===== config.mk =====
export PLATFORM = ihp-sg13g2
export DESIGN_NAME = noc_switch_alloc_flat
export DESIGN_NICKNAME = d
export VERILOG_FILES = /design/src/rtl/noc_switch_alloc_if.sv /design/src/rtl/noc_switch_alloc.sv /design/src/flat_wrapper.sv
export SDC_FILE = /design/constraint.sdc
export NUM_CORES = 1
export LEC_CHECK = 0
export BUFFER_PORTS_ARGS = -buffer_cell sg13g2_buf_4
export CORE_UTILIZATION = 60
export DETAILED_ROUTE_END_ITERATION = 8
export GPL_TIMING_DRIVEN = 0
export PLACE_DENSITY = 0.83
export SYNTH_ARGS = -nofsm -noshare
export SYNTH_HDL_FRONTEND = slang
export SYNTH_SLANG_ARGS = --single-unit

===== constraint.sdc =====
create_clock -name clk -period 5.4 [get_ports clk]
set_clock_uncertainty 0.05 [all_clocks]
set_input_delay 0 -clock clk [delete_from_list [all_inputs] [get_ports clk]]
set_output_delay 0 -clock clk [all_outputs]
set_load 0.1 [all_outputs]

===== src/rtl/noc_switch_alloc_if.sv =====
// Bundle of the 5-port switch-allocator link signals.
// Port order everywhere: N=0, S=1, E=2, W=3, L=4.
//
// Handshakes:
//  - Input side: a buffer head is offered while mask_*_i=1. It is consumed
//    on the rising edge where pop_req_*_o=1. pop_req is combinational and is
//    only raised for a head that is offered.
//  - Output side: a flit transfers on a rising edge where valid_*_o=1 and
//    ready_*_i=1. While valid=1 and ready=0, the flit and valid are held
//    stable.
interface noc_switch_alloc_if;
  logic [15:0] north_q_i, south_q_i, east_q_i, west_q_i, local_q_i;
  logic        mask_n_i, mask_s_i, mask_e_i, mask_w_i, mask_l_i;
  logic        pop_req_n_o, pop_req_s_o, pop_req_e_o, pop_req_w_o, pop_req_l_o;
  logic [15:0] north_o, south_o, east_o, west_o, local_o;
  logic        valid_n_o, valid_s_o, valid_e_o, valid_w_o, valid_l_o;
  logic        ready_n_i, ready_s_i, ready_e_i, ready_w_i, ready_l_i;

  // Switch-allocator side
  modport master (
    input  north_q_i, south_q_i, east_q_i, west_q_i, local_q_i,
    input  mask_n_i, mask_s_i, mask_e_i, mask_w_i, mask_l_i,
    output pop_req_n_o, pop_req_s_o, pop_req_e_o, pop_req_w_o, pop_req_l_o,
    output north_o, south_o, east_o, west_o, local_o,
    output valid_n_o, valid_s_o, valid_e_o, valid_w_o, valid_l_o,
    input  ready_n_i, ready_s_i, ready_e_i, ready_w_i, ready_l_i
  );

  // Buffer / downstream-link side
  modport slave (
    output north_q_i, south_q_i, east_q_i, west_q_i, local_q_i,
    output mask_n_i, mask_s_i, mask_e_i, mask_w_i, mask_l_i,
    input  pop_req_n_o, pop_req_s_o, pop_req_e_o, pop_req_w_o, pop_req_l_o,
    input  north_o, south_o, east_o, west_o, local_o,
    input  valid_n_o, valid_s_o, valid_e_o, valid_w_o, valid_l_o,
    output ready_n_i, ready_s_i, ready_e_i, ready_w_i, ready_l_i
  );
endinterface


===== src/rtl/noc_switch_alloc.sv =====
// XY-routing switch allocator: per-output round-robin arbitration over the
// five buffer heads, with one registered flit slot per output link.
module noc_switch_alloc #(
  parameter int X_ID = 1,
  parameter int Y_ID = 1
) (
  input  logic                 clk,
  input  logic                 rst,   // asynchronous, active low
  noc_switch_alloc_if.master   sw
);

  localparam logic [2:0] XC = 3'(X_ID);
  localparam logic [2:0] YC = 3'(Y_ID);

  localparam logic [2:0] DIR_N = 3'd0;
  localparam logic [2:0] DIR_S = 3'd1;
  localparam logic [2:0] DIR_E = 3'd2;
  localparam logic [2:0] DIR_W = 3'd3;
  localparam logic [2:0] DIR_L = 3'd4;

  logic [15:0] head [5];
  logic [4:0]  mask;
  logic [4:0]  ready;

  assign head[0] = sw.north_q_i;
  assign head[1] = sw.south_q_i;
  assign head[2] = sw.east_q_i;
  assign head[3] = sw.west_q_i;
  assign head[4] = sw.local_q_i;
  assign mask    = {sw.mask_l_i, sw.mask_w_i, sw.mask_e_i, sw.mask_s_i, sw.mask_n_i};
  assign ready   = {sw.ready_l_i, sw.ready_w_i, sw.ready_e_i, sw.ready_s_i, sw.ready_n_i};

  logic [15:0] data_q  [5];
  logic [15:0] data_d  [5];
  logic [4:0]  valid_q, valid_d;
  logic [2:0]  ptr_q   [5];
  logic [2:0]  ptr_d   [5];

  logic [2:0]  dir   [5];
  logic [4:0]  req   [5];   // req[o][i]: input i wants output o
  logic [4:0]  grant [5];   // grant[o][i]
  logic [2:0]  win   [5];
  logic [4:0]  can_acc;
  logic [4:0]  pop;

  // XY route compute for each head flit (X first, then Y, else local)
  always_comb begin
    for (int i = 0; i < 5; i++) begin
      if (head[i][15:13] > XC)      dir[i] = DIR_E;
      else if (head[i][15:13] < XC) dir[i] = DIR_W;
      else if (head[i][12:10] > YC) dir[i] = DIR_N;
      else if (head[i][12:10] < YC) dir[i] = DIR_S;
      else                          dir[i] = DIR_L;
    end
  end

  // Request matrix: only offered heads request their routed output
  always_comb begin
    for (int o = 0; o < 5; o++) begin
      req[o] = '0;
      for (int i = 0; i < 5; i++) begin
        req[o][i] = mask[i] && (dir[i] == 3'(o));
      end
    end
  end

  // Round-robin arbitration per output, gated by slot availability
  always_comb begin
    for (int o = 0; o < 5; o++) begin
      logic       found;
      logic [3:0] sum;
      logic [2:0] idx;
      grant[o]   = '0;
      win[o]     = '0;
      found      = 1'b0;
      sum        = '0;
      idx        = '0;
      can_acc[o] = !valid_q[o] || ready[o];
      for (int k = 0; k < 5; k++) begin
        sum = {1'b0, ptr_q[o]} + 4'(k);
        if (sum >= 4'd5) sum = sum - 4'd5;
        idx = sum[2:0];
        if (!found && can_acc[o] && req[o][idx]) begin
          grant[o][idx] = 1'b1;
          win[o]        = idx;
          found         = 1'b1;
        end
      end
    end
  end

  // Pop whichever inputs won any output; never pop while in reset
  always_comb begin
    pop = '0;
    for (int o = 0; o < 5; o++) begin
      pop = pop | grant[o];
    end
    if (!rst) pop = '0;
  end

  // Output slot update: load on grant, drain on ready, otherwise hold
  always_comb begin
    for (int o = 0; o < 5; o++) begin
      data_d[o]  = data_q[o];
      valid_d[o] = valid_q[o];
      ptr_d[o]   = ptr_q[o];
      if (|grant[o]) begin
        data_d[o]  = head[win[o]];
        valid_d[o] = 1'b1;
        ptr_d[o]   = (win[o] == 3'd4) ? 3'd0 : win[o] + 3'd1;
      end else if (ready[o]) begin
        valid_d[o] = 1'b0;
      end
    end
  end

  // State registers with asynchronous active-low clear
  always_ff @(posedge clk or negedge rst) begin
    if (!rst) begin
      valid_q <= '0;
      for (int o = 0; o < 5; o++) begin
        data_q[o] <= '0;
        ptr_q[o]  <= '0;
      end
    end else begin
      valid_q <= valid_d;
      for (int o = 0; o < 5; o++) begin
        data_q[o] <= data_d[o];
        ptr_q[o]  <= ptr_d[o];
      end
    end
  end

  assign sw.pop_req_n_o = pop[0];
  assign sw.pop_req_s_o = pop[1];
  assign sw.pop_req_e_o = pop[2];
  assign sw.pop_req_w_o = pop[3];
  assign sw.pop_req_l_o = pop[4];

  assign sw.north_o = data_q[0];
  assign sw.south_o = data_q[1];
  assign sw.east_o  = data_q[2];
  assign sw.west_o  = data_q[3];
  assign sw.local_o = data_q[4];

  assign sw.valid_n_o = valid_q[0];
  assign sw.valid_s_o = valid_q[1];
  assign sw.valid_e_o = valid_q[2];
  assign sw.valid_w_o = valid_q[3];
  assign sw.valid_l_o = valid_q[4];

endmodule


===== src/flat_wrapper.sv =====
// flat-port wrapper written by rule: the top's interface ports become plain ports
module noc_switch_alloc_flat 
#(
  parameter int X_ID = 1,
  parameter int Y_ID = 1
)
  (clk, rst, sw_north_q_i, sw_south_q_i, sw_east_q_i, sw_west_q_i, sw_local_q_i, sw_mask_n_i, sw_mask_s_i, sw_mask_e_i, sw_mask_w_i, sw_mask_l_i, sw_pop_req_n_o, sw_pop_req_s_o, sw_pop_req_e_o, sw_pop_req_w_o, sw_pop_req_l_o, sw_north_o, sw_south_o, sw_east_o, sw_west_o, sw_local_o, sw_valid_n_o, sw_valid_s_o, sw_valid_e_o, sw_valid_w_o, sw_valid_l_o, sw_ready_n_i, sw_ready_s_i, sw_ready_e_i, sw_ready_w_i, sw_ready_l_i);
  noc_switch_alloc_if sw_i ();
  input  logic clk;
  input  logic rst;
  input wire logic [$bits(sw_i.north_q_i)-1:0] sw_north_q_i;
  input wire logic [$bits(sw_i.south_q_i)-1:0] sw_south_q_i;
  input wire logic [$bits(sw_i.east_q_i)-1:0] sw_east_q_i;
  input wire logic [$bits(sw_i.west_q_i)-1:0] sw_west_q_i;
  input wire logic [$bits(sw_i.local_q_i)-1:0] sw_local_q_i;
  input wire logic [$bits(sw_i.mask_n_i)-1:0] sw_mask_n_i;
  input wire logic [$bits(sw_i.mask_s_i)-1:0] sw_mask_s_i;
  input wire logic [$bits(sw_i.mask_e_i)-1:0] sw_mask_e_i;
  input wire logic [$bits(sw_i.mask_w_i)-1:0] sw_mask_w_i;
  input wire logic [$bits(sw_i.mask_l_i)-1:0] sw_mask_l_i;
  output wire logic [$bits(sw_i.pop_req_n_o)-1:0] sw_pop_req_n_o;
  output wire logic [$bits(sw_i.pop_req_s_o)-1:0] sw_pop_req_s_o;
  output wire logic [$bits(sw_i.pop_req_e_o)-1:0] sw_pop_req_e_o;
  output wire logic [$bits(sw_i.pop_req_w_o)-1:0] sw_pop_req_w_o;
  output wire logic [$bits(sw_i.pop_req_l_o)-1:0] sw_pop_req_l_o;
  output wire logic [$bits(sw_i.north_o)-1:0] sw_north_o;
  output wire logic [$bits(sw_i.south_o)-1:0] sw_south_o;
  output wire logic [$bits(sw_i.east_o)-1:0] sw_east_o;
  output wire logic [$bits(sw_i.west_o)-1:0] sw_west_o;
  output wire logic [$bits(sw_i.local_o)-1:0] sw_local_o;
  output wire logic [$bits(sw_i.valid_n_o)-1:0] sw_valid_n_o;
  output wire logic [$bits(sw_i.valid_s_o)-1:0] sw_valid_s_o;
  output wire logic [$bits(sw_i.valid_e_o)-1:0] sw_valid_e_o;
  output wire logic [$bits(sw_i.valid_w_o)-1:0] sw_valid_w_o;
  output wire logic [$bits(sw_i.valid_l_o)-1:0] sw_valid_l_o;
  input wire logic [$bits(sw_i.ready_n_i)-1:0] sw_ready_n_i;
  input wire logic [$bits(sw_i.ready_s_i)-1:0] sw_ready_s_i;
  input wire logic [$bits(sw_i.ready_e_i)-1:0] sw_ready_e_i;
  input wire logic [$bits(sw_i.ready_w_i)-1:0] sw_ready_w_i;
  input wire logic [$bits(sw_i.ready_l_i)-1:0] sw_ready_l_i;
  assign sw_i.north_q_i = sw_north_q_i;
  assign sw_i.south_q_i = sw_south_q_i;
  assign sw_i.east_q_i = sw_east_q_i;
  assign sw_i.west_q_i = sw_west_q_i;
  assign sw_i.local_q_i = sw_local_q_i;
  assign sw_i.mask_n_i = sw_mask_n_i;
  assign sw_i.mask_s_i = sw_mask_s_i;
  assign sw_i.mask_e_i = sw_mask_e_i;
  assign sw_i.mask_w_i = sw_mask_w_i;
  assign sw_i.mask_l_i = sw_mask_l_i;
  assign sw_pop_req_n_o = sw_i.pop_req_n_o;
  assign sw_pop_req_s_o = sw_i.pop_req_s_o;
  assign sw_pop_req_e_o = sw_i.pop_req_e_o;
  assign sw_pop_req_w_o = sw_i.pop_req_w_o;
  assign sw_pop_req_l_o = sw_i.pop_req_l_o;
  assign sw_north_o = sw_i.north_o;
  assign sw_south_o = sw_i.south_o;
  assign sw_east_o = sw_i.east_o;
  assign sw_west_o = sw_i.west_o;
  assign sw_local_o = sw_i.local_o;
  assign sw_valid_n_o = sw_i.valid_n_o;
  assign sw_valid_s_o = sw_i.valid_s_o;
  assign sw_valid_e_o = sw_i.valid_e_o;
  assign sw_valid_w_o = sw_i.valid_w_o;
  assign sw_valid_l_o = sw_i.valid_l_o;
  assign sw_i.ready_n_i = sw_ready_n_i;
  assign sw_i.ready_s_i = sw_ready_s_i;
  assign sw_i.ready_e_i = sw_ready_e_i;
  assign sw_i.ready_w_i = sw_ready_w_i;
  assign sw_i.ready_l_i = sw_ready_l_i;
  noc_switch_alloc #(.X_ID(X_ID), .Y_ID(Y_ID)) u_core (.clk(clk), .rst(rst), .sw(sw_i));
endmodule

==> impl_results.md, run 1 <==
- TritonRoute pass-1 iters: 5
- Post CTS Setup Buffer Count: 0
- # H-tree levels: 4
- Period utilization: a little over two thirds
- Core Footprint: 0.03088 sq mm
- Setup tns final: 0 ps
- First-pass GRT wire length: approximately 95000 um
- Via density: 7.605
- Clk buf depth: 2
- CTS tree: built
- WL per Instance: approximately 36 um
- P per Cell Area: 379.1 mW/mm^2
- Leak Pwr: 635.8 nW
- Worst hold path type: in2reg
- GR Overflow Total: 0
- Largest net degree at the start of global routing: 17
- Number of remaining DRC errors: 0
- Post-CTS Resized: 0
- Skew-Pair Late Insertion Delay: 300 ps
- DR iter-0 viols: ~1700
- Post-Syn Nets: around 1500
- Die Span X: around 210 um
- Max rail drop VDD: ~15 mV
- Number of I/O port buffers: between 150 and 200
- Final setup vio count: 0
- Fin util: about four fifths
- Initial antenna violation count: 0
- Hold Buf Count CTS: 67
- Initial Util: roughly three fifths
- Tap Cells: 0
- CTS Buf Count: 17
- CTS clock-pin slew for the worst setup and hold paths: around 30 ps
- Fraction of layout cells with a size suffix above 1: 16.31%
- Die area: between 0.04 and 0.05 sq mm
- Final Cell Area: 0.02419 sq mm
- GRT Util Overall: a little under a fifth
- Flop and latch count out of synthesis: 100
- Worst-margin pin slew: approximately 530 ps
- Fin. max-slew vios: 0
- RSZ-0062 raised after global routing: false
- Clock sinks: 100
- DP HPWL: slightly below 50000 um
- Netlist cell types: 41
- DP Area: between 0.02 and 0.025 sq mm
- Die height: 213.0 um
- Sequential area share after synthesis: between 20% and 30%
- Startpoint Class: flip-flop
- Setup CP Type: reg2reg
- Hold Vio Cnt, Final: 0
- Fill cells: approximately 1300
- Crit end category: flip-flop
- Number of antenna diodes: 0
- Placer Congestion: roughly 0.61
- Crit path max fanout: 8
- Max-cap violation count: 0
- Max-fanout violation count: 1
- Total Routed Length: between 60000 and 70000 um
- CP Data Required Time: ~5500 ps
- Root buffer cell: buf_8
- Storage cell area: slightly below 0.005 sq mm
- Vias in the first global route: ~13000
- Synth Warn #: 1
- Area Overhead vs Synth: 27.31%
- Rows: between 40 and 50
- Final Net Count: ~1900
- Status: finished with violations
- Final ANT Viol Nets: 0
- Via count: 13610
- Final worst path period need: between 3000 and 4000 ps
- Relative slew slack: 79.06%
- Worst Path Arrival: between 3000 and 4000 ps
- Area of the multi-input gates: between 0.01 and 0.015 sq mm
- Worst slack, placed: approximately 2200 ps
- Failing checks: max-fanout violations
- Cell count after synthesis: 1417
- Syn_area_per_cell: approximately 13 sq um
- Fmax: 0.2625 GHz
- # IOs: 182
- Mapped cell area: approximately 0.019 sq mm
- Prevailing post-synth register cell: dfrbpq_1
- Worst Slack Setup Final: about 1600 ps
flip-flops by register name, summed over array words and instances, names as in the netlist:
name and cells:
u_core.sw.east_o 16, u_core.sw.west_o 16, u_core.sw.local_o 16, u_core.valid_q 5, u_core.ptr_q 15, u_core.sw.south_o 16, u_core.sw.north_o 16
metal layers:
metal	wire, um	track usage [%]	share of wire, %
Metal5	905	0.3566	1.4
Metal3	27140	28.04	42
Metal4	10300	4.938	16
Metal2	26400	43.01	41
synthesized netlist by cell type, types with 8 or more instances:
| cell type | count | share of area [%] |
|---|---|---|
| a22oi_1 | 117 | 6.7 |
| or2_1 | 24 | 1.1 |
| a21oi_1 | 85 | 4.1 |
| nor3_1 | 40 | 1.9 |
| nand2b_1 | 71 | 3.4 |
| nand3_1 | 49 | 2.3 |
| buf_1 | 64 | 2.4 |
| nor2b_1 | 33 | 1.6 |
| o21ai_1 | 103 | 4.9 |
| and3_1 | 8 | 0.53 |
| nor4_1 | 27 | 1.5 |
| dfrbpq_1 | 100 | 26 |
| mux4_1 | 11 | 2.2 |
| and2_1 | 55 | 2.6 |
| buf_2 | 52 | 2.5 |
| mux2_1 | 154 | 15 |
| inv_1 | 68 | 1.9 |
| buf_8 | 9 | 1.1 |
| nand4_1 | 29 | 1.7 |
| nand2_1 | 93 | 3.6 |
| nor2_1 | 91 | 3.5 |
| a221oi_1 | 34 | 2.6 |
| and4_1 | 10 | 0.76 |
| a21o_1 | 27 | 1.8 |
| buf_4 | 16 | 1.2 |
through the flow:
stage,hold slack [ps],total power [W],cells
2_1_floorplan,47.01,0.005967,1417
3_3_place_gp,184.0,0.007315,1592
3_5_place_dp,189.1,0.007711,1694
4_1_cts,0.5803,0.008876,1790
5_1_grt,13.09,0.009513,1790
6_report,17.46,0.009171,1790
worst paths after layout:
check,from,to,slack [ps],cells after the start
min in group asynchronous,rst,u_core.sw.west_o[8]$_DFFE_PN0P_,350,3
max in group asynchronous,rst,u_core.ptr_q[10]$_DFFE_PN0P_,4000,6
worst min-delay path,sw_east_q_i[12],u_core.sw.west_o[12]$_DFFE_PN0P_,20,4
worst max register to register,u_core.ptr_q[3]$_DFFE_PN0P_,u_core.sw.west_o[9]$_DFFE_PN0P_,1590,21
worst max-delay path,u_core.ptr_q[3]$_DFFE_PN0P_,u_core.sw.west_o[9]$_DFFE_PN0P_,1590,21
worst min register to register,u_core.sw.west_o[15]$_DFFE_PN0P_,u_core.sw.west_o[15]$_DFFE_PN0P_,220,1
power by group:
part / internal [W] / total (W) / switching (W)
Combinational: 0.00281 / 0.00678 / 0.00397
Sequential: 0.00155 / 0.00168 / 0.000133
Clock: 0.000451 / 0.000709 / 0.000258
worst max-delay path, stage by stage, from the launching register on:
cell,delay (ps)
dfrbpq_1,190
buf_2,90
buf_1,140
buf_1,130
buf_1,180
nor3_1,190
nor2_1,70
a22oi_1,120
o21ai_1,90
buf_1,150
nor2b_2,150
o21ai_1,50
nand3_1,140
buf_1,150
buf_1,180
nor2_1,200
buf_2,160
buf_1,230
nand3_1,140
dlygate4sd3_1,420
a22oi_1,80
dlygate4sd3_1,410
cell type report:
class | count | area share (%)
clock buffers | 17 | 3.098
inverters | 70 | 1.605
repair buffers | 344 | 18.08
plain buffers | 141 | 5.708
flip-flops and latches | 100 | 20.25
clock inverters | 12 | 0.2700
multi-input cells | 1106 | 50.98
cells in the final DEF, fill, tap and decap left out, types with 55 or more instances in the layout:
master / count
o21ai_1: 103
dfrbpq_1: 100
buf_1: 166
mux2_1: 154
buf_4: 191
inv_1: 80
nor2_1: 91
nand2b_1: 71
nand2_1: 93
and2_1: 55
dlygate4sd3_1: 67
a22oi_1: 117
a21oi_1: 85
cell families after synthesis:
group | share of synthesized area, %
flip-flops | 25.79
buffers and inverters | 9.313
XOR/XNOR | 0.4585
multiplexers | 16.92
AO/OA/AOI/OAI | 20.22
AND/OR/NAND/NOR | 27.31
(Power assumes the default switching activity.)
==> run 2, diff against run 1 <==
- ABC_AREA: not set -> 1
- PLACE_DENSITY: 0.83 -> 0.84
- clock period: 5.4 -> 3.7 ns (I/O delays scaled with it)
==> run 2 against run 1 <==
Effect of this change:
- the flow still finishes with violations (max-fanout violations)
- sequential cell count is the same
- wire length grew 5.3%
- critical path depth grew 7
- critical path type unchanged
- largest cell class unchanged
==> impl_results.md, run 2 <==
- Status: finished with violations
- Failing checks: max-fanout violations
- Worst hold path type: in2reg
- DP HPWL: 48200 um (-1.6%)
- Crit path top cell by count: nand3_1
- Buf/Inv on CP: 13 (+2)
- Die Span X: 210.2 um (-1.3%)
- Root buffer cell: buf_8
- CP peak stage delay: 430 ps (about the same)
- Prevailing post-synth register cell: dfrbpq_1
- Worst-margin pin slew: 455.0 ps (-70.15 ps)
- CP Data Required Time: 3830 ps (-1700 ps)
- Crit path max fanout: 8 (unchanged)
- CTS Buf Count: 17 (unchanged)
- Tap Cells: 0 (unchanged)
- Worst path slowest cell: dlygate4sd3_1
- Number of antenna diodes: 0 (unchanged)
- Die area: 0.04416 sq mm (-2.6%)
- # IOs: 182 (unchanged)
- Via count: 14720 (+8.1%)
- WL per Instance: 32.63 um (-9.8%)
- GRT Util Overall: 20.06% (+1.5 points)
- Die height: 210.2 um (-1.3%)
- Fill cells: 1178 (-6.0%)
- Final hold slack: 54.05 ps (+36.59 ps)
- Initial antenna violation count: 0 (unchanged)
- Setup CP Type: reg2reg
- Crit end category: flip-flop
- Total Routed Length: 68190 um (+5.3%)
- Fraction of layout cells with a size suffix above 1: 19.33% (+3.0 points)
- Via density: 7.043 (-7.4%)
- Final setup vio count: 0 (unchanged)
- Max-cap violation count: 0 (unchanged)
- Post-synth top area share: 26.62% (+0.83 points)
- Hold Vio Cnt, Final: 0 (unchanged)
- Initial Util: 61.94% (+0.41 points)
- Post-synth top area cell: dfrbpq_1
- Cell family with most CP delay: buffers and inverters
- Largest net degree at the start of global routing: 17 (unchanged)
- Placer Congestion: 0.6110 (+0.23%)
- Max-fanout violation count: 1 (unchanged)
- Area Overhead vs Synth: 33.58%
- Main area contributors after synthesis: dfrbpq_1 27%, nand2_1 12%, a21oi_1 10%, nor2_1 9.1%, nand3_1 8.6%
- Core Footprint: 0.02972 sq mm (-3.8%)
- Fmax: 0.2820 GHz (+7.4%)
- Period utilization: 95.85% (+25 points)
- Relative slew slack: 81.85% (+2.8 points)
- GR Overflow Total: 0 (unchanged)
- Worst Path Arrival: 3670 ps (-270 ps)
- Number of remaining DRC errors: 0 (unchanged)
- Post-Syn Nets: 1751 (+16%)
- Netlist cell types: 34 (-17%)
- CTS tree: built
- TritonRoute pass-1 iters: 5 (unchanged)
- Clock sinks: 100 (unchanged)
- Fin. max-slew vios: 0 (unchanged)
- Skew-Pair Late Insertion Delay: 300 ps (about the same)
- Startpoint Class: flip-flop
- Most frequent cells in the layout: 292 x nand2_1, 230 x nor2_1, 210 x a21oi_1
- # H-tree levels: 4 (unchanged)
- First-pass GRT wire length: 100500 um (+5.5%)
- Commonest cells post-synth: 292 x nand2_1, 230 x nor2_1, 210 x a21oi_1, 174 x nand3_1, 156 x inv_1
- CTS clock-pin slew for the worst setup and hold paths: 30 ps (about the same)
- Most common cell after layout, fill and taps aside: nand2_1
- Mapped cell area: 0.01841 sq mm (-3.1%)
- Flop and latch count out of synthesis: 100 (unchanged)
- Number of I/O port buffers: 179 (+2.3%)
- Syn_area_per_cell: 11.10 sq um (-17%)
- DR iter-0 viols: 1693 (-2.3%)
- Clk buf depth: 2 (unchanged)
- Final worst path period need: 3546 ps (-262.8 ps)
- Final Net Count: 2172 (+16%)
- Synth Warn #: 1 (unchanged)
- Most common cell in the netlist: nand2_1
- Vias in the first global route: 13680 (+6.4%)
- Cell count after synthesis: 1659 (+17%)
- Rows: 45 (-2.2%)
- Final ANT Viol Nets: 0 (unchanged)
- Sequential area share after synthesis: 26.62% (+0.83 points)
-- run 2: cell count changes in the layout (fill, tap and decap cells not counted), moves of 51 or more --
| cell | previous run | this run |
|---|---|---|
| nor2_1 | 91 | 230 |
| buf_1 | 166 | 114 |
| a21oi_1 | 85 | 210 |
| dlygate4sd3_1 | 67 | 124 |
| and2_1 | 55 | 4 |
| mux2_1 | 154 | 0 |
| nand3_1 | 49 | 174 |
| nand2_1 | 93 | 292 |
| a22oi_1 | 117 | 53 |
| inv_1 | 80 | 168 |
-- run 2: per-stage QoR --
step                      worst slack, ps  instance area (sq um)  std cells  TNS (ps)  utilization (%)
after floorplan                      1205                  18410       1659         0                -
after global placement               1181                  21010       1838         0            70.68
after detailed placement            174.4                  21670       1930         0            72.92
after CTS                           111.6                  24530       2085         0            82.54
after global routing               -26.20                  24590       2090    -58.78            82.74
final                               153.5                  24590       2090         0            82.74
-- run 2: worst min-delay path, cell delays in order --
cell and delay, ps:
buf_2 100, a21oi_1 100, nand2_1 50, nand3_1 50
a21oi_1 60
-- run 2: cell families after synthesis --
family	Yosys count	synth area share, %
compound gates	338	17.39
xor+xnor	2	0.1577
buf+inv	272	12.15
flops	100	26.62
simple gates	947	43.69
-- run 2: worst paths after layout --
| check | startpoint | endpoint | slack [ps] | cells past startpoint |
|---|---|---|---|---|
| setup / recovery | u_core.ptr_q[5]$_DFFE_PN0P_ | u_core.sw.west_o[4]$_DFFE_PN0P_ | 150 | 28 |
| hold / removal | sw_west_q_i[10] | u_core.sw.north_o[10]$_DFFE_PN0P_ | 50 | 5 |
| setup reg to reg | u_core.ptr_q[5]$_DFFE_PN0P_ | u_core.sw.west_o[4]$_DFFE_PN0P_ | 150 | 28 |
| hold reg to reg | u_core.sw.west_o[13]$_DFFE_PN0P_ | u_core.sw.west_o[13]$_DFFE_PN0P_ | 230 | 1 |
| max in group asynchronous | rst | u_core.sw.local_o[7]$_DFFE_PN0P_ | 2500 | 6 |
| min in group asynchronous | rst | u_core.valid_q[3]$_DFFE_PN0P_ | 280 | 3 |
-- run 2: layout make-up --
class | count | area [sq um] | area share, %
Timing Repair Buffer | 402 | 5367 | 21.83
Inverter | 180 | 1041 | 4.236
Buffer | 92 | 1194 | 4.855
Clock buffer | 17 | 749.3 | 3.048
Multi-Input combinational cell | 1287 | 11270 | 45.85
Sequential cell | 100 | 4899 | 19.92
Clock inverter | 12 | 65.32 | 0.2656
-- run 2: repair_timing --
action                                 4_1_cts  5_1_grt
setup buffers                                2        5
endpoints found under the hold margin       65        0
pin swaps                                    1        2
hold buffers                               124        0
setup endpoints to repair                    2       17
gates resized for setup                      1        8
-- run 2: layer usage --
layer,routed length (um),track usage (%),up-vias
Metal5,1298,0.4003,-
Metal4,11470,5.991,179
Metal3,28680,30.66,1584
Metal2,26730,45.43,6532
Metal1,-,-,6425
Power of run 2 is not shown: default switching activity piles up to over one toggle a cycle in this logic, so the estimate is an artifact.
==> run 3, diff against run 2 <==
- CTS_BUF_LIST: not set -> sg13g2_buf_4 sg13g2_buf_8
==> run 3 against run 2 <==
Effect of this change:
- the flow still finishes with violations (max-fanout violations)
- cell area decreased by 7.8%
- hold slack worse by 32 ps
- utilization is 6.5 points lower
- maximum frequency increased by 2.6%
- sequential cell count did not move
- via count down 9.9%
- global-route usage is 2.4 points lower
- die area unchanged
- critical endpoint is now sw_pop_req_s_o
- highest routed layer unchanged
==> impl_results.md, run 3 (synthesis gave the netlist of run 2 again) <==
- Worst Path Arrival: 3410 ps (-260 ps)
- Total Routed Length: 59710 um (-12%)
- Area Overhead vs Synth: 23.13%
- Placer Congestion: 0.6110 (unchanged)
- Rows: 45 (unchanged)
- CTS tree: built
- TritonRoute pass-1 iters: 5 (unchanged)
- Number of remaining DRC errors: 0 (unchanged)
- DR iter-0 viols: 1382 (-18%)
- Vias in the first global route: 12600 (-7.9%)
- Max-cap violation count: 0 (unchanged)
- CTS Buf Count: 17 (unchanged)
- Max-fanout violation count: 1 (unchanged)
- Setup tns final: 0 ps (unchanged)
- Initial antenna violation count: 0 (unchanged)
- Skew-Pair Late Insertion Delay: 240 ps (-60 ps)
- First-pass GRT wire length: 89170 um (-11%)
- Largest net degree at the start of global routing: 17 (unchanged)
- Setup CP Type: reg2out
- R2R Setup Slk: 470 ps (+320 ps)
- Clock sinks: 100 (unchanged)
- Fraction of layout cells with a size suffix above 1: 19.88% (+0.55 points)
- Initial Util: 61.94% (unchanged)
- Worst hold path type: in2reg
- Core Footprint: 0.02972 sq mm (unchanged)
- Fill cells: 1456 (+24%)
- Via density: 6.658 (-5.5%)
- CTS clock-pin slew for the worst setup and hold paths: 40 ps (about the same)
- Tap Cells: 0 (unchanged)
- Storage cell area: 0.004899 sq mm (unchanged)
- Die area: 0.04416 sq mm (unchanged)
- CP Data Required Time: 3650 ps (-180 ps)
- Period utilization: 93.44% (-2.4 points)
- Final Net Count: 2074 (-4.5%)
- Most common cell after layout, fill and taps aside: nand2_1
- GR Overflow Total: 0 (unchanged)
- Clk buf depth: 2 (unchanged)
- Number of I/O port buffers: 179 (unchanged)
- WL per Instance: 29.98 um (-8.1%)
- Most frequent cells in the layout: 292 x nand2_1, 230 x nor2_1, 210 x a21oi_1
- Status: finished with violations
- Startpoint Class: flip-flop
- DP HPWL: 48200 um (unchanged)
- GRT Util Overall: 17.65% (-2.4 points)
- Fmax: 0.2892 GHz (+2.6%)
- # H-tree levels: 4 (unchanged)
- Final ANT Viol Nets: 0 (unchanged)
- Number of antenna diodes: 0 (unchanged)
- Hold Vio Cnt, Final: 0 (unchanged)
- Final setup vio count: 0 (unchanged)
- Die height: 210.2 um (unchanged)
- Failing checks: max-fanout violations
- Worst-margin pin slew: 462.6 ps (+7.587 ps)
- RSZ-0062 raised after global routing: false
- Fin. max-slew vios: 0 (unchanged)
- Area of the multi-input gates: 0.01127 sq mm (unchanged)
- Crit path max fanout: 8 (unchanged)
- # IOs: 182 (unchanged)
- Via count: 13260 (-9.9%)
- Crit end category: output pin
- Die Span X: 210.2 um (unchanged)
- Root buffer cell: buf_8
- Final worst path period need: 3457 ps (-89.01 ps)
- Relative slew slack: 81.55% (-0.30 points)
## run 3: changes by cell type in the layout (fill, tap and decap cells not counted), sizes merged
cell / change
dlygate4sd3: -93
buf: -5
## run 3: metrics by stage
step	cells	instance area, sq um	utilization, %	hold slack, ps	setup slack [ps]
detailed placement	1930	21670	72.92	194.6	174.4
global route	1992	22670	76.26	4.452	27.76
finish	1992	22670	76.26	22.10	242.5
CTS	1992	22660	76.25	0.2853	74.73
global placement	1838	21010	70.68	184.3	1181
floorplan	1659	18410	-	47.01	1205
## run 3: timing repair
item                       in CTS  in global routing
hold endpoints to repair       57                  0
resized for setup               0                  2
setup buffers                   2                  0
pin swaps                       1                  0
hold buffers                   31                  0
gates cloned                    0                  0
setup endpoints to repair       1                  2
## run 3: path summary, 6_finish.rpt
kind	cells after the start	start	end
worst max-delay path	26	u_core.ptr_q[5]$_DFFE_PN0P_	sw_pop_req_s_o
worst min register to register	1	u_core.sw.south_o[11]$_DFFE_PN0P_	u_core.sw.south_o[11]$_DFFE_PN0P_
min in group asynchronous	3	rst	u_core.sw.local_o[9]$_DFFE_PN0P_
max in group asynchronous	6	rst	u_core.sw.local_o[15]$_DFFE_PN0P_
worst max register to register	26	u_core.ptr_q[8]$_DFFE_PN0P_	u_core.sw.east_o[15]$_DFFE_PN0P_
worst min-delay path	5	sw_east_q_i[12]	u_core.sw.east_o[12]$_DFFE_PN0P_
## run 3: critical path, cell delays in order (launching register included)
cell and delay, ps:
dfrbpq_1 210, buf_16 90, buf_1 150, nand2_1 110, inv_2 70, nand2_2 90
inv_1 90, a21oi_1 120, nand2_2 70, inv_2 30, nand2_2 30, nand3_1 130
a21oi_2 170, nand2_2 90, nor2b_2 120, nand2_2 70, buf_4 90, buf_1 160
nand3_1 130, buf_8 100, buf_2 160, buf_16 120, buf_2 150, nor2b_2 160
nor3_1 60, a21oi_1 150, buf_4 220
## run 3: layout make-up
type                            instances  area share [%]
Buffer                                 92           5.267
Inverter                              180           4.595
Timing Repair Buffer                  304           16.73
Sequential cell                       100           21.61
Multi-Input combinational cell       1287           49.74
Clock buffer                           17           1.769
Clock inverter                         12          0.2882
## run 3: per-layer routing
layer	share of wire [%]	GRT usage (%)	up-vias	wire length, um
Metal1	-	-	6225	-
Metal2	40	39.42	5881	23870
Metal3	46	29.15	1059	27330
Metal4	13	3.111	98	7644
Metal5	1.4	0.2747	-	861
Power of run 3 is left out for the same reason.
